**config.mk**
```make
export PLATFORM = ihp-sg13g2
export DESIGN_NAME = alu_srcb_ctrl
export DESIGN_NICKNAME = d
export VERILOG_FILES = /design/src/rtl/alu_srcb_ctrl.sv
export SDC_FILE = /design/constraint.sdc
export NUM_CORES = 1
export LEC_CHECK = 0
export BUFFER_PORTS_ARGS = -buffer_cell sg13g2_buf_4
export CORE_AREA = 18 18 81 84
export CTS_CLUSTER_DIAMETER = 100
export DETAILED_ROUTE_END_ITERATION = 10
export DIE_AREA = 0 0 99 102
export GPL_TIMING_DRIVEN = 1
export PLACE_DENSITY = 0.73
export SYNTH_ARGS = -nofsm -noshare
export SYNTH_HDL_FRONTEND = slang
export SYNTH_SLANG_ARGS = --single-unit
export TNS_END_PERCENT = 20
```
**constraint.sdc**
```tcl
create_clock -name clk -period 1.2 [get_ports clk]
set_clock_uncertainty 0.2 [all_clocks]
set_input_delay 0.24 -clock clk [delete_from_list [all_inputs] [get_ports clk]]
set_output_delay 0.24 -clock clk [all_outputs]
set_load 0.005 [all_outputs]
```
**src/rtl/alu_srcb_ctrl.sv**
```systemverilog
`default_nettype none
// +----------------------------------------------------------------------------+
// | alu_srcb_ctrl : multicycle Moore sequencer for the ALU-B select and datapath |
// |                 write enables.  Rev 1.0                                      |
// +----------------------------------------------------------------------------+
module alu_srcb_ctrl #(
  parameter int MEM_WAIT = 2
) (
  input  logic       clk,
  input  logic       reset_n,
  input  logic [5:0] opcode,
  input  logic [5:0] funct,
  output logic [2:0] alu_srcb_sel,
  output logic [2:0] alu_op,
  output logic       mem_read,
  output logic       mem_write,
  output logic       ir_write,
  output logic       pc_write,
  output logic       pc_write_cond,
  output logic       branch_ne,
  output logic       pc_jump,
  output logic       reg_write,
  output logic       epc_write,
  output logic [3:0] state_out
);

  localparam logic [3:0] c_st_reset    = 4'd0;
  localparam logic [3:0] c_st_fetch    = 4'd1;
  localparam logic [3:0] c_st_decode   = 4'd2;
  localparam logic [3:0] c_st_exec_r   = 4'd3;
  localparam logic [3:0] c_st_exec_sh  = 4'd4;
  localparam logic [3:0] c_st_exec_i   = 4'd5;
  localparam logic [3:0] c_st_mem_addr = 4'd6;
  localparam logic [3:0] c_st_mem_rd   = 4'd7;
  localparam logic [3:0] c_st_mem_wr   = 4'd8;
  localparam logic [3:0] c_st_branch   = 4'd9;
  localparam logic [3:0] c_st_jump     = 4'd10;
  localparam logic [3:0] c_st_excpt    = 4'd11;
  localparam logic [3:0] c_st_wb       = 4'd12;

  localparam logic [2:0] c_op_pass = 3'b000;
  localparam logic [2:0] c_op_add  = 3'b001;
  localparam logic [2:0] c_op_sub  = 3'b010;
  localparam logic [2:0] c_op_and  = 3'b011;
  localparam logic [2:0] c_op_or   = 3'b100;
  localparam logic [2:0] c_op_sll  = 3'b101;
  localparam logic [2:0] c_op_srl  = 3'b110;
  localparam logic [2:0] c_op_sra  = 3'b111;

  localparam logic [2:0] c_srcb_reg   = 3'b000;
  localparam logic [2:0] c_srcb_four  = 3'b001;
  localparam logic [2:0] c_srcb_simm  = 3'b010;
  localparam logic [2:0] c_srcb_imm2  = 3'b011;
  localparam logic [2:0] c_srcb_shamt = 3'b100;

  localparam logic [2:0] c_wait_load = 3'(MEM_WAIT - 1);

  logic [3:0] r_state, w_state_nxt;
  logic [2:0] r_cnt, w_cnt_nxt;
  logic [2:0] r_alu_op, w_alu_op_nxt;
  logic       r_is_sw, w_is_sw_nxt;
  logic       r_is_bne, w_is_bne_nxt;

  always_ff @(posedge clk or negedge reset_n) begin
    if (!reset_n) begin
      r_state  <= c_st_reset;
      r_cnt    <= 3'd0;
      r_alu_op <= c_op_pass;
      r_is_sw  <= 1'b0;
      r_is_bne <= 1'b0;
    end else begin
      r_state  <= w_state_nxt;
      r_cnt    <= w_cnt_nxt;
      r_alu_op <= w_alu_op_nxt;
      r_is_sw  <= w_is_sw_nxt;
      r_is_bne <= w_is_bne_nxt;
    end
  end

  always_comb begin
    w_state_nxt  = c_st_fetch;
    w_cnt_nxt    = r_cnt;
    w_alu_op_nxt = r_alu_op;
    w_is_sw_nxt  = r_is_sw;
    w_is_bne_nxt = r_is_bne;
    case (r_state)
      c_st_fetch: begin
        if (r_cnt == 3'd0) begin
          w_state_nxt = c_st_decode;
        end else begin
          w_state_nxt = c_st_fetch;
          w_cnt_nxt   = r_cnt - 3'd1;
        end
      end
      c_st_decode: begin
        // The IR fields are only trusted here; everything later uses the latched copies.
        w_is_sw_nxt  = (opcode == 6'h2B);
        w_is_bne_nxt = (opcode == 6'h05);
        case (funct)
          6'h20, 6'h21: w_alu_op_nxt = c_op_add;
          6'h22, 6'h23: w_alu_op_nxt = c_op_sub;
          6'h24:        w_alu_op_nxt = c_op_and;
          6'h25:        w_alu_op_nxt = c_op_or;
          6'h00:        w_alu_op_nxt = c_op_sll;
          6'h02:        w_alu_op_nxt = c_op_srl;
          6'h03:        w_alu_op_nxt = c_op_sra;
          default:      w_alu_op_nxt = c_op_pass;
        endcase
        case (opcode)
          6'h00: begin
            case (funct)
              6'h20, 6'h21, 6'h22, 6'h23, 6'h24, 6'h25: w_state_nxt = c_st_exec_r;
              6'h00, 6'h02, 6'h03:                      w_state_nxt = c_st_exec_sh;
              default:                                  w_state_nxt = c_st_excpt;
            endcase
          end
          6'h08:        w_state_nxt = c_st_exec_i;
          6'h23, 6'h2B: w_state_nxt = c_st_mem_addr;
          6'h04, 6'h05: w_state_nxt = c_st_branch;
          6'h02:        w_state_nxt = c_st_jump;
          default:      w_state_nxt = c_st_excpt;
        endcase
      end
      c_st_exec_r, c_st_exec_sh, c_st_exec_i: w_state_nxt = c_st_wb;
      c_st_mem_addr: w_state_nxt = r_is_sw ? c_st_mem_wr : c_st_mem_rd;
      c_st_mem_rd: begin
        if (r_cnt == 3'd0) begin
          w_state_nxt = c_st_wb;
        end else begin
          w_state_nxt = c_st_mem_rd;
          w_cnt_nxt   = r_cnt - 3'd1;
        end
      end
      default: w_state_nxt = c_st_fetch;
    endcase
    // Both memory-wait states count down from a fresh load on every entry.
    if ((w_state_nxt != r_state) &&
        ((w_state_nxt == c_st_fetch) || (w_state_nxt == c_st_mem_rd))) begin
      w_cnt_nxt = c_wait_load;
    end
  end

  always_comb begin
    alu_srcb_sel  = c_srcb_reg;
    alu_op        = c_op_pass;
    mem_read      = 1'b0;
    mem_write     = 1'b0;
    ir_write      = 1'b0;
    pc_write      = 1'b0;
    pc_write_cond = 1'b0;
    branch_ne     = 1'b0;
    pc_jump       = 1'b0;
    reg_write     = 1'b0;
    epc_write     = 1'b0;
    case (r_state)
      c_st_fetch: begin
        alu_srcb_sel = c_srcb_four;
        alu_op       = c_op_add;
        mem_read     = 1'b1;
        ir_write     = (r_cnt == 3'd0);
        pc_write     = (r_cnt == 3'd0);
      end
      c_st_decode: begin
        alu_srcb_sel = c_srcb_imm2;
        alu_op       = c_op_add;
      end
      c_st_exec_r: begin
        alu_srcb_sel = c_srcb_reg;
        alu_op       = r_alu_op;
      end
      c_st_exec_sh: begin
        alu_srcb_sel = c_srcb_shamt;
        alu_op       = r_alu_op;
      end
      c_st_exec_i, c_st_mem_addr: begin
        alu_srcb_sel = c_srcb_simm;
        alu_op       = c_op_add;
      end
      c_st_mem_rd: mem_read  = 1'b1;
      c_st_mem_wr: mem_write = 1'b1;
      c_st_branch: begin
        alu_srcb_sel  = c_srcb_reg;
        alu_op        = c_op_sub;
        pc_write_cond = 1'b1;
        branch_ne     = r_is_bne;
      end
      c_st_jump: begin
        pc_write = 1'b1;
        pc_jump  = 1'b1;
      end
      c_st_excpt: begin
        epc_write = 1'b1;
        pc_write  = 1'b1;
      end
      c_st_wb: reg_write = 1'b1;
      default: ;
    endcase
  end

  assign state_out = r_state;

endmodule
`default_nettype wire
```
==> results of run 1 <==
## cell families after synthesis
group	share of synthesized area
simple gates	0.405
mux	0.0193
buf+inv	0.0570
flops	0.313
compound gates	0.206
## how the worst max path moves through the flow
stage / cells past startpoint / endpoint / slack (ns) / from
floorplan: 4 / pc_write / 0.11 / state_out[1]
global placement: 5 / state_out[2] / 0.01 / funct[3]
detailed placement: 5 / r_cnt[1] / 0.02 / state_out[0]
CTS: 4 / alu_op[0] / -0.11 / state_out[1]
global route: 5 / branch_ne / -0.26 / state_out[1]
finish: 5 / branch_ne / -0.18 / state_out[1]
## placed cells by master (no fill, tap or decap), types with 3 or more instances in the layout
cell type,synthesis,layout
a21oi_1,10,6
nand2b_1,11,10
buf_4,2,31
a221oi_1,4,4
buf_1,2,29
nand4_1,3,3
nand3_1,3,3
nor3_2,1,3
o21ai_1,17,17
dfrbpq_1,12,6
or2_1,6,5
a21oi_2,0,4
nor2_2,1,4
nand2_1,13,10
a21o_1,4,4
nor2_1,14,11
or3_1,3,3
nand2_2,0,3
dfrbpq_2,0,6
nor3_1,8,6
buf_8,0,4
a22oi_1,3,3
nor2b_1,11,10
inv_1,7,6
buf_2,2,11
## critical path, stage by stage, from the launching register on
cell	delay, ns
dfrbpq_2	0.23
buf_1	0.09
buf_8	0.08
nand2b_2	0.13
nor3_1	0.11
buf_4	0.12
## per-layer routing
| metal | vias to the layer above | track usage | part of all wire |
|---|---|---|---|
| Metal1 | 671 | - | - |
| Metal2 | 584 | 0.166 | 0.49 |
| Metal3 | 46 | 0.0988 | 0.46 |
| Metal4 | 0 | 0.000940 | 0.057 |
| Metal5 | - | 0 | 0 |
## area by class of cell
class / instances / share of cell area
Clock buffer: 3 / 0.00984
Multi-Input combinational cell: 123 / 0.456
Timing Repair Buffer: 72 / 0.299
Inverter: 8 / 0.0184
Sequential cell: 12 / 0.216
## report_power, final
group / internal (uW) / total (uW) / switching [uW]
Combinational: 731 / 1370 / 637
Clock: 50.0 / 127 / 76.5
Sequential: 736 / 829 / 92.9
## state kept, by name, indices dropped and copies added (netlist names)
name       flops
r_cnt          3
state_out      4
r_is_bne       1
r_alu_op       3
r_is_sw        1
## what timing repair did
| action | CTS | global route |
|---|---|---|
| resized for setup | 20 | 17 |
| pin swaps | 4 | 6 |
| hold buffers | 0 | 0 |
| setup buffers | 7 | 8 |
| cloned | 0 | 0 |
| endpoints found under the setup margin | 15 | 24 |
## metrics by stage
stage | power (uW) | std cells | setup WS [ns]
2_1_floorplan | 1390 | 149 | 0.108
3_3_place_gp | 1890 | 200 | 0.0115
3_5_place_dp | 1910 | 200 | 0.0205
4_1_cts | 2170 | 210 | -0.111
5_1_grt | 2500 | 218 | -0.261
6_report | 2320 | 218 | -0.177
## cells in the mapped netlist (all sizes together)
cell type,instances
o21ai,17
nor2,15
nand2,13
dfrbpq,12
nand2b,12
nor2b,11
a21oi,10
nor3,9
inv,8
buf,6
or2,6
a21o,4
a221oi,4
nor4,4
a22oi,3
nand3,3
nand4,3
or3,3
and2,2
mux2,2
and3,1
nand3b,1
==> summary.txt, run 1 <==
Die X = 99 um
Fillers = 193
Pleak = 0.0996 uW
Sequential area share after synthesis = 0.313
R2R cell count = 9
CP arrival = 0.94 ns
Crit share post-route = 1.15
Vias in the first global route = 1278
Setup_tns = -1.42 ns
WHS = 0.0593 ns
Synth top area share = 0.313
Std-Cell Rows = 17
Synth area leader = dfrbpq_1
Max Freq = 726 MHz
Metal3 WL post-DR = 2.16 mm
Final instance area = 2770 um2
Total gr overflow = 0
Worst slew pin tran = 0.173 ns
Vias per std cell = 5.97
N_diodes = 0
Starting density of the core = 0.468
Top cells by area, synth = dfrbpq_1 (31%), o21ai_1 (8.2%), nor2_1 (5.4%)
Routability Congestion = 0.502
Ys Warns = 1
WL Metal2 = 2.30 mm
Buffer levels on the longest clock path = 2
Area of the multi-input gates = 1260 um2
Dpl cell area = 2470 um2
Tapcell count = 0
Final min period = 1.38 ns
Htree depth = 1
Synthesized Nets = 163
Flop2flop setup slack = -0.11 ns
Worst Hold Class = input pin to asynchronous set/reset pin
Worst setup SP type = flop
Core box area = 4010 um2
Synth unique cells = 29
I/O pins = 33
Slew HR = 0.931
PwrDens = 840 nW/um2
Mean Syn Cell Area = 12.6 um2
Largest net degree at the start of global routing = 9
Fin util = 0.690
Pins over their fanout limit = 0
Worst VDD drop = 0.00937 V
Final count of negative-setup-slack endpoints = 18
Worst R2R Start = state_out[1]
Buffers on Ports = 32
Wire per inst = 21.7 um
Cells after Synth = 149
Clk root buf = buf_2
Total track usage = 0.0649
Status = finished with violations
Die Footprint = 10100 um2
Hold Fails Final Rpt = 0
Initial antenna violation count = 0
DRT iter0 DRCs = 131
Worst-Skew Late Latency = 0.16 ns
CTS sink cnt = 12
CTS buffer count = 3
P&R area growth vs syn = 47.3%
CTS tree = built
Final Max Tran Viols = 0
First-pass GRT wire length = 7.47 mm
Final #Nets = 234
Synth Cell Area = 1880 um2
CP Data Required Time = 0.76 ns
Total vias in the final route = 1301
TritonRoute pass-1 iters = 4
WL Metal4 = 270 um
Yosys reg bits = 12
Share of cells above drive strength 1 = 0.339
Detailed-route DRC error count = 0
Final HPWL DP = 3.56 mm
Final WS setup = -0.177 ns
Crit Path Class = flop to output pin
Total Routed Length = 4.73 mm
RSZ-0062 raised after global routing = true
Final ANT Viol Nets = 0
Die height = 102 um
CP endpoint kind = output pin
Register area = 599 um2
Max-cap violation count = 0
Critical path peak fanout = 7
Worst reg2reg endpoint = state_out[1]
Worst-path clk slew = 0.07 ns
Failing checks = setup timing
Power figures use the tool's default switching activity.
==> run 2: changes to the inputs <==
--- a/config.mk
+++ b/config.mk
@@ -12,6 +12,7 @@
 export DIE_AREA = 0 0 99 102
 export GPL_TIMING_DRIVEN = 1
 export PLACE_DENSITY = 0.73
+export SKIP_LAST_GASP = 1
 export SYNTH_ARGS = -nofsm -noshare
 export SYNTH_HDL_FRONTEND = slang
 export SYNTH_SLANG_ARGS = --single-unit
==> run 2 against run 1 <==
Largest cell class unchanged. Clock-buffer cell count unchanged. First-iteration DRC count up 27%. Register-to-register slack better by 0.06 ns. The run still ends with setup timing unresolved. Sequential cell count unchanged.
==> summary.txt, run 2 (synthesized netlist as in run 1, its figures left out) <==
Commonest non-fill, non-tap cell in the layout = buf_1
Die height = 102 um (unchanged)
Buffer levels on the longest clock path = 2 (unchanged)
Setup_tns = -1.29 ns (+0.133 ns)
WHS = 0.0531 ns (-0.00618 ns)
Metal3 WL post-DR = 2.08 mm (-3.8%)
CP startpoint = state_out[1]
Crit share post-route = 1.12 (-0.0252)
CTS tree = built
Worst Hold Class = input pin to flop
Total power = 2240 uW (-3.8%)
Die Footprint = 10100 um2 (unchanged)
Slew HR = 0.919 (-0.0121)
Pins over their fanout limit = 0 (unchanged)
RSZ-0062 raised after global routing = true
CP arrival = 0.91 ns (-0.03 ns)
Share of cells above drive strength 1 = 0.276 (-0.0630)
Final ANT Viol Nets = 0 (unchanged)
Htree depth = 1 (unchanged)
Buffers on Ports = 32 (unchanged)
Worst-Skew Late Latency = 0.16 ns (about the same)
Crit Path Class = flop to output pin
Detailed-route DRC error count = 0 (unchanged)
DRT iter0 DRCs = 166 (+27%)
WL Metal2 = 2.26 mm (-1.6%)
CP max stage delay = 0.24 ns (about the same)
First-pass GRT wire length = 7.40 mm (-0.96%)
Largest register FFs = 4 (unchanged)
Critical path peak fanout = 7 (unchanged)
Final count of negative-setup-slack endpoints = 20 (+2)
Worst setup SP type = flop
Worst slew pin tran = 0.203 ns (+0.0303 ns)
CP top delay family = flip-flops
Post-Place Cells = 200 (unchanged)
Vias per std cell = 6.02 (+0.92%)
Routability Congestion = 0.502 (unchanged)
Total Routed Length = 4.61 mm (-2.5%)
N_diodes = 0 (unchanged)
I/O pins = 33 (unchanged)
CTS sink cnt = 12 (unchanged)
Failing checks = setup timing
CP bufs+invs = 2 (-1)
Dpl cell area = 2470 um2 (unchanged)
Layout Cells excl Fill = 217 (-0.46%)
Initial antenna violation count = 0 (unchanged)
TritonRoute pass-1 iters = 4 (unchanged)
Total gr overflow = 0 (unchanged)
Total vias in the final route = 1307 (+0.46%)
Vias in the first global route = 1275 (-0.23%)
CP endpoint kind = output pin
CTS buffer count = 3 (unchanged)
Die X = 99 um (unchanged)
Worst VDD drop = 0.00599 V (-36%)
Min-Delay Startpoint = opcode[0]
Final instance area = 2680 um2 (-3.0%)
WL Metal4 = 269 um (-0.37%)
Final HPWL DP = 3.56 mm (unchanged)
Hold Fails Final Rpt = 0 (unchanged)
PwrDens = 833 nW/um2 (-0.77%)
Status = finished with violations
Clk root buf = buf_2
Slowest CP cell = dfrbpq_2
Final min period = 1.35 ns (-0.0302 ns)
Wire per inst = 21.3 um (-2.1%)
Final #Nets = 233 (-0.43%)
Core box area = 4010 um2 (unchanged)
Largest net degree at the start of global routing = 9 (unchanged)
Starting density of the core = 0.468 (unchanged)
Tapcell count = 0 (unchanged)
Total track usage = 0.0641 (-0.000730)
CP Data Required Time = 0.76 ns (about the same)
Max Freq = 743 MHz (+2.2%)
Crit-path cells = buf_8 > and2_1 > a221oi_1 > buf_4
Max-cap violation count = 0 (unchanged)
Std-Cell Rows = 17 (unchanged)
Final WS setup = -0.147 ns (+0.0302 ns)
Final Max Tran Viols = 0 (unchanged)
Hold Buf Count CTS = 0 (unchanged)
Commonest non-fill, non-tap cells in the layout = buf_1 (32), buf_4 (30), o21ai_1 (17)
P&R area growth vs syn = 42.9%
Pleak = 0.102 uW (+2.8%)
Worst-path clk slew = 0.07 ns (about the same)
Worst R2R Start = state_out[1]
-- run 2: cell types whose count changed in the layout (fill, tap and decap cells not counted), sizes merged --
cell	before	now
buf	75	74
-- run 2: repair_timing --
action,in CTS,in global routing
resized for setup,15,7
hold endpoints to repair,0,0
pin swaps,2,2
setup endpoints to repair,15,24
setup buffers,7,7
-- run 2: path summary, 6_finish.rpt --
path | cells after the start | end | slack (ns)
max | 4 | alu_op[0] | -0.15
max reg2reg | 6 | state_out[0] | -0.05
min reg2reg | 2 | r_alu_op[1] | 0.10
max in group asynchronous | 2 | r_alu_op[2] | 0.55
min | 3 | r_is_bne | 0.05
min in group asynchronous | 1 | r_cnt[0] | 0.06
-- run 2: power breakdown --
part | internal [uW] | switching [uW]
Clock | 50.0 | 76.3
Combinational | 684 | 603
Sequential | 731 | 92.6
Total | 1460 | 771
-- run 2: routing by layer --
layer   share of wire  up-vias  GRT usage
Metal4          0.058        0    0.00282
Metal5              0        -          0
Metal3           0.45       47     0.0981
Metal1              -      669          -
Metal2           0.49      591      0.162
-- run 2: cell type report --
class	instances	area, um2
flip-flops and latches	12	595
fillers	204	1330
repair buffers	71	793
multi-input cells	123	1220
clock buffers	3	27.2
inverters	8	50.8
-- run 2: metrics by stage --
stage           util  setup WS, ns
4_1_cts        0.647        -0.111
2_1_floorplan      -         0.108
3_3_place_gp   0.615        0.0115
5_1_grt        0.669        -0.243
6_report       0.669        -0.147
3_5_place_dp   0.615        0.0205
-- run 2: worst reg2reg max path, delay by kind of cell, from the launching register on --
| kind | cells | stage delay (ns) |
|---|---|---|
| AOI/OAI and AO/OA | 1 | 0.11 |
| and+or+nand+nor | 2 | 0.22 |
| buffers and inverters | 3 | 0.35 |
| DFF | 1 | 0.25 |
==> run 3: changes to the inputs <==
--- a/config.mk
+++ b/config.mk
@@ -7,6 +7,7 @@
 export LEC_CHECK = 0
 export BUFFER_PORTS_ARGS = -buffer_cell sg13g2_buf_4
 export CORE_AREA = 18 18 81 84
+export CTS_BUF_LIST = sg13g2_buf_8
 export CTS_CLUSTER_DIAMETER = 100
 export DETAILED_ROUTE_END_ITERATION = 10
 export DIE_AREA = 0 0 99 102
==> run 3 against run 2 <==
The flow still finishes with violations (setup timing). Core utilization fell by 0.95 points. Cell count decreased by 3.2%. Sequential share of layout area increased by 0.32 points. Critical endpoint unchanged. Largest power group unchanged.
==> summary.txt, run 3 (synthesized netlist as in run 1, its figures left out) <==
Commonest non-fill, non-tap cell in the layout = buf_4
Std-Cell Rows = 17 (unchanged)
I/O pins = 33 (unchanged)
CTS sink cnt = 12 (unchanged)
Final instance area = 2650 um2 (-1.4%)
Detailed-route DRC error count = 0 (unchanged)
Total gr overflow = 0 (unchanged)
Starting density of the core = 0.468 (unchanged)
Max-cap violation count = 0 (unchanged)
WL Metal2 = 2.28 mm (+0.75%)
Die Footprint = 10100 um2 (unchanged)
WL Metal4 = 243 um (-9.7%)
Worst Hold Class = flop to flop
Worst-path clk slew = 0.03 ns (-0.04 ns)
Core box area = 4010 um2 (unchanged)
Setup_tns = -0.669 ns (+0.618 ns)
RSZ-0062 raised after global routing = true
Worst VDD drop = 0.00716 V (+20%)
Wire per inst = 22.0 um (+3.4%)
Flop2flop setup slack = 0.02 ns (+0.07 ns)
Commonest non-fill, non-tap cells in the layout = buf_4 (32), buf_1 (27), o21ai_1 (17)
CP bufs+invs = 2 (unchanged)
Worst-Skew Late Latency = 0.12 ns (-0.04 ns)
Routability Congestion = 0.502 (unchanged)
Tapcell count = 0 (unchanged)
Slowest CP cell = dfrbpq_2
Worst R2R Start = state_out[1]
Final #Nets = 226 (-3.0%)
DRT iter0 DRCs = 107 (-36%)
Die X = 99 um (unchanged)
Vias per std cell = 6.06 (+0.65%)
Total Routed Length = 4.62 mm (about the same)
CP max stage delay = 0.22 ns (-0.02 ns)
Worst setup SP type = flop
Final Max Tran Viols = 0 (unchanged)
Total track usage = 0.0662 (+0.00209)
Dpl cell area = 2470 um2 (unchanged)
CP top delay family = buffers and inverters
Total vias in the final route = 1273 (-2.6%)
Share of cells above drive strength 1 = 0.267 (-0.00983)
Pre-CTS setup slack = 0.0205 ns (unchanged)
Die height = 102 um (unchanged)
CP endpoint kind = output pin
R2R cell count = 6 (unchanged)
Crit share post-route = 1.07 (-0.0489)
Worst slew pin tran = 0.205 ns (+0.00157 ns)
P&R area growth vs syn = 40.9%
Htree depth = 1 (unchanged)
Final HPWL DP = 3.56 mm (unchanged)
CP Data Required Time = 0.76 ns (about the same)
N_diodes = 0 (unchanged)
Min-Delay Startpoint = r_alu_op[1]
Pins over their fanout limit = 0 (unchanged)
Clk root buf = buf_8
Max Freq = 776 MHz (+4.6%)
CP arrival = 0.85 ns (-0.06 ns)
PwrDens = 871 nW/um2 (+4.5%)
Vias in the first global route = 1275 (unchanged)
Hold path depth = 2 (-1)
CTS tree = built
TritonRoute pass-1 iters = 4 (unchanged)
Final min period = 1.29 ns (-0.0586 ns)
Crit-path cells = buf_8 > and2_2 > a221oi_1 > buf_4
Critical path peak fanout = 6 (-1)
Highest routed layer = Metal4
Crit Path Class = flop to output pin
Initial antenna violation count = 0 (unchanged)
Final count of negative-setup-slack endpoints = 13 (-35%)
Hold Buf Count CTS = 0 (unchanged)
Failing checks = setup timing
Hold Fails Final Rpt = 0 (unchanged)
CTS buffer count = 3 (unchanged)
Buffers on Ports = 32 (unchanged)
Hold worst-path end = r_alu_op[1]
Final ANT Viol Nets = 0 (unchanged)
Buffer levels on the longest clock path = 2 (unchanged)
Pleak = 0.105 uW (+2.0%)
First-pass GRT wire length = 7.58 mm (+2.4%)
Status = finished with violations
Largest net degree at the start of global routing = 9 (unchanged)
Metal3 WL post-DR = 2.09 mm (+0.53%)
Worst reg2reg endpoint = r_cnt[1]
Slew HR = 0.918 (about the same)
Largest register FFs = 4 (unchanged)
Final WS setup = -0.0880 ns (+0.0586 ns)
==> run 3: changes by cell type in the layout (fill, tap and decap cells not counted), sizes merged <==
cell  change
buf       -7
==> run 3: repair_timing <==
action,CTS,global route
pin swaps,2,1
gates cloned,0,0
gates resized for setup,13,2
setup endpoints to repair,13,19
setup buffers,4,3
==> run 3: power by group <==
part           internal (uW)  switching, uW  total (uW)
logic                    621            576        1200
clock network            184           88.2         272
registers                738           97.1         835
total                   1540            761        2300
==> run 3: stage by stage <==
step	cells	util	total power, uW	hold slack, ns
detailed placement	200	0.615	1910	0.0858
floorplan	149	-	1390	0.0628
global route	210	0.660	2470	0.105
finish	210	0.660	2300	0.0869
global placement	200	0.615	1890	0.0879
CTS	207	0.650	2270	0.0933
==> run 3: worst max path at each step <==
stage	start	endpoint	slack, ns	cells past startpoint
detailed placement	state_out[0]	r_cnt[1]	0.02	5
floorplan	state_out[1]	pc_write	0.11	4
global placement	funct[3]	state_out[2]	0.01	5
global route	state_out[1]	alu_op[0]	-0.16	4
CTS	state_out[1]	alu_op[0]	-0.05	4
finish	state_out[1]	alu_op[0]	-0.09	4
==> run 3: per-layer routing <==
metal	vias to the layer above	track usage
Metal2	584	0.167
Metal5	-	0
Metal3	35	0.101
Metal1	654	-
Metal4	0	0.00376
==> run 3: worst reg2reg max path, stage delays in order (launching register included) <==
cell and delay (ns):
dfrbpq_2 0.23, buf_1 0.10, buf_1 0.07, nand2_1 0.10, nand2b_1 0.11, a221oi_1 0.15
a21o_1 0.10
==> run 3: layout make-up <==
cell class | instances | area [um2]
clock buffers | 3 | 70.8
fillers | 205 | 1360
inverters | 8 | 45.4
multi-input cells | 123 | 1210
flip-flops and latches | 12 | 595
repair buffers | 64 | 720
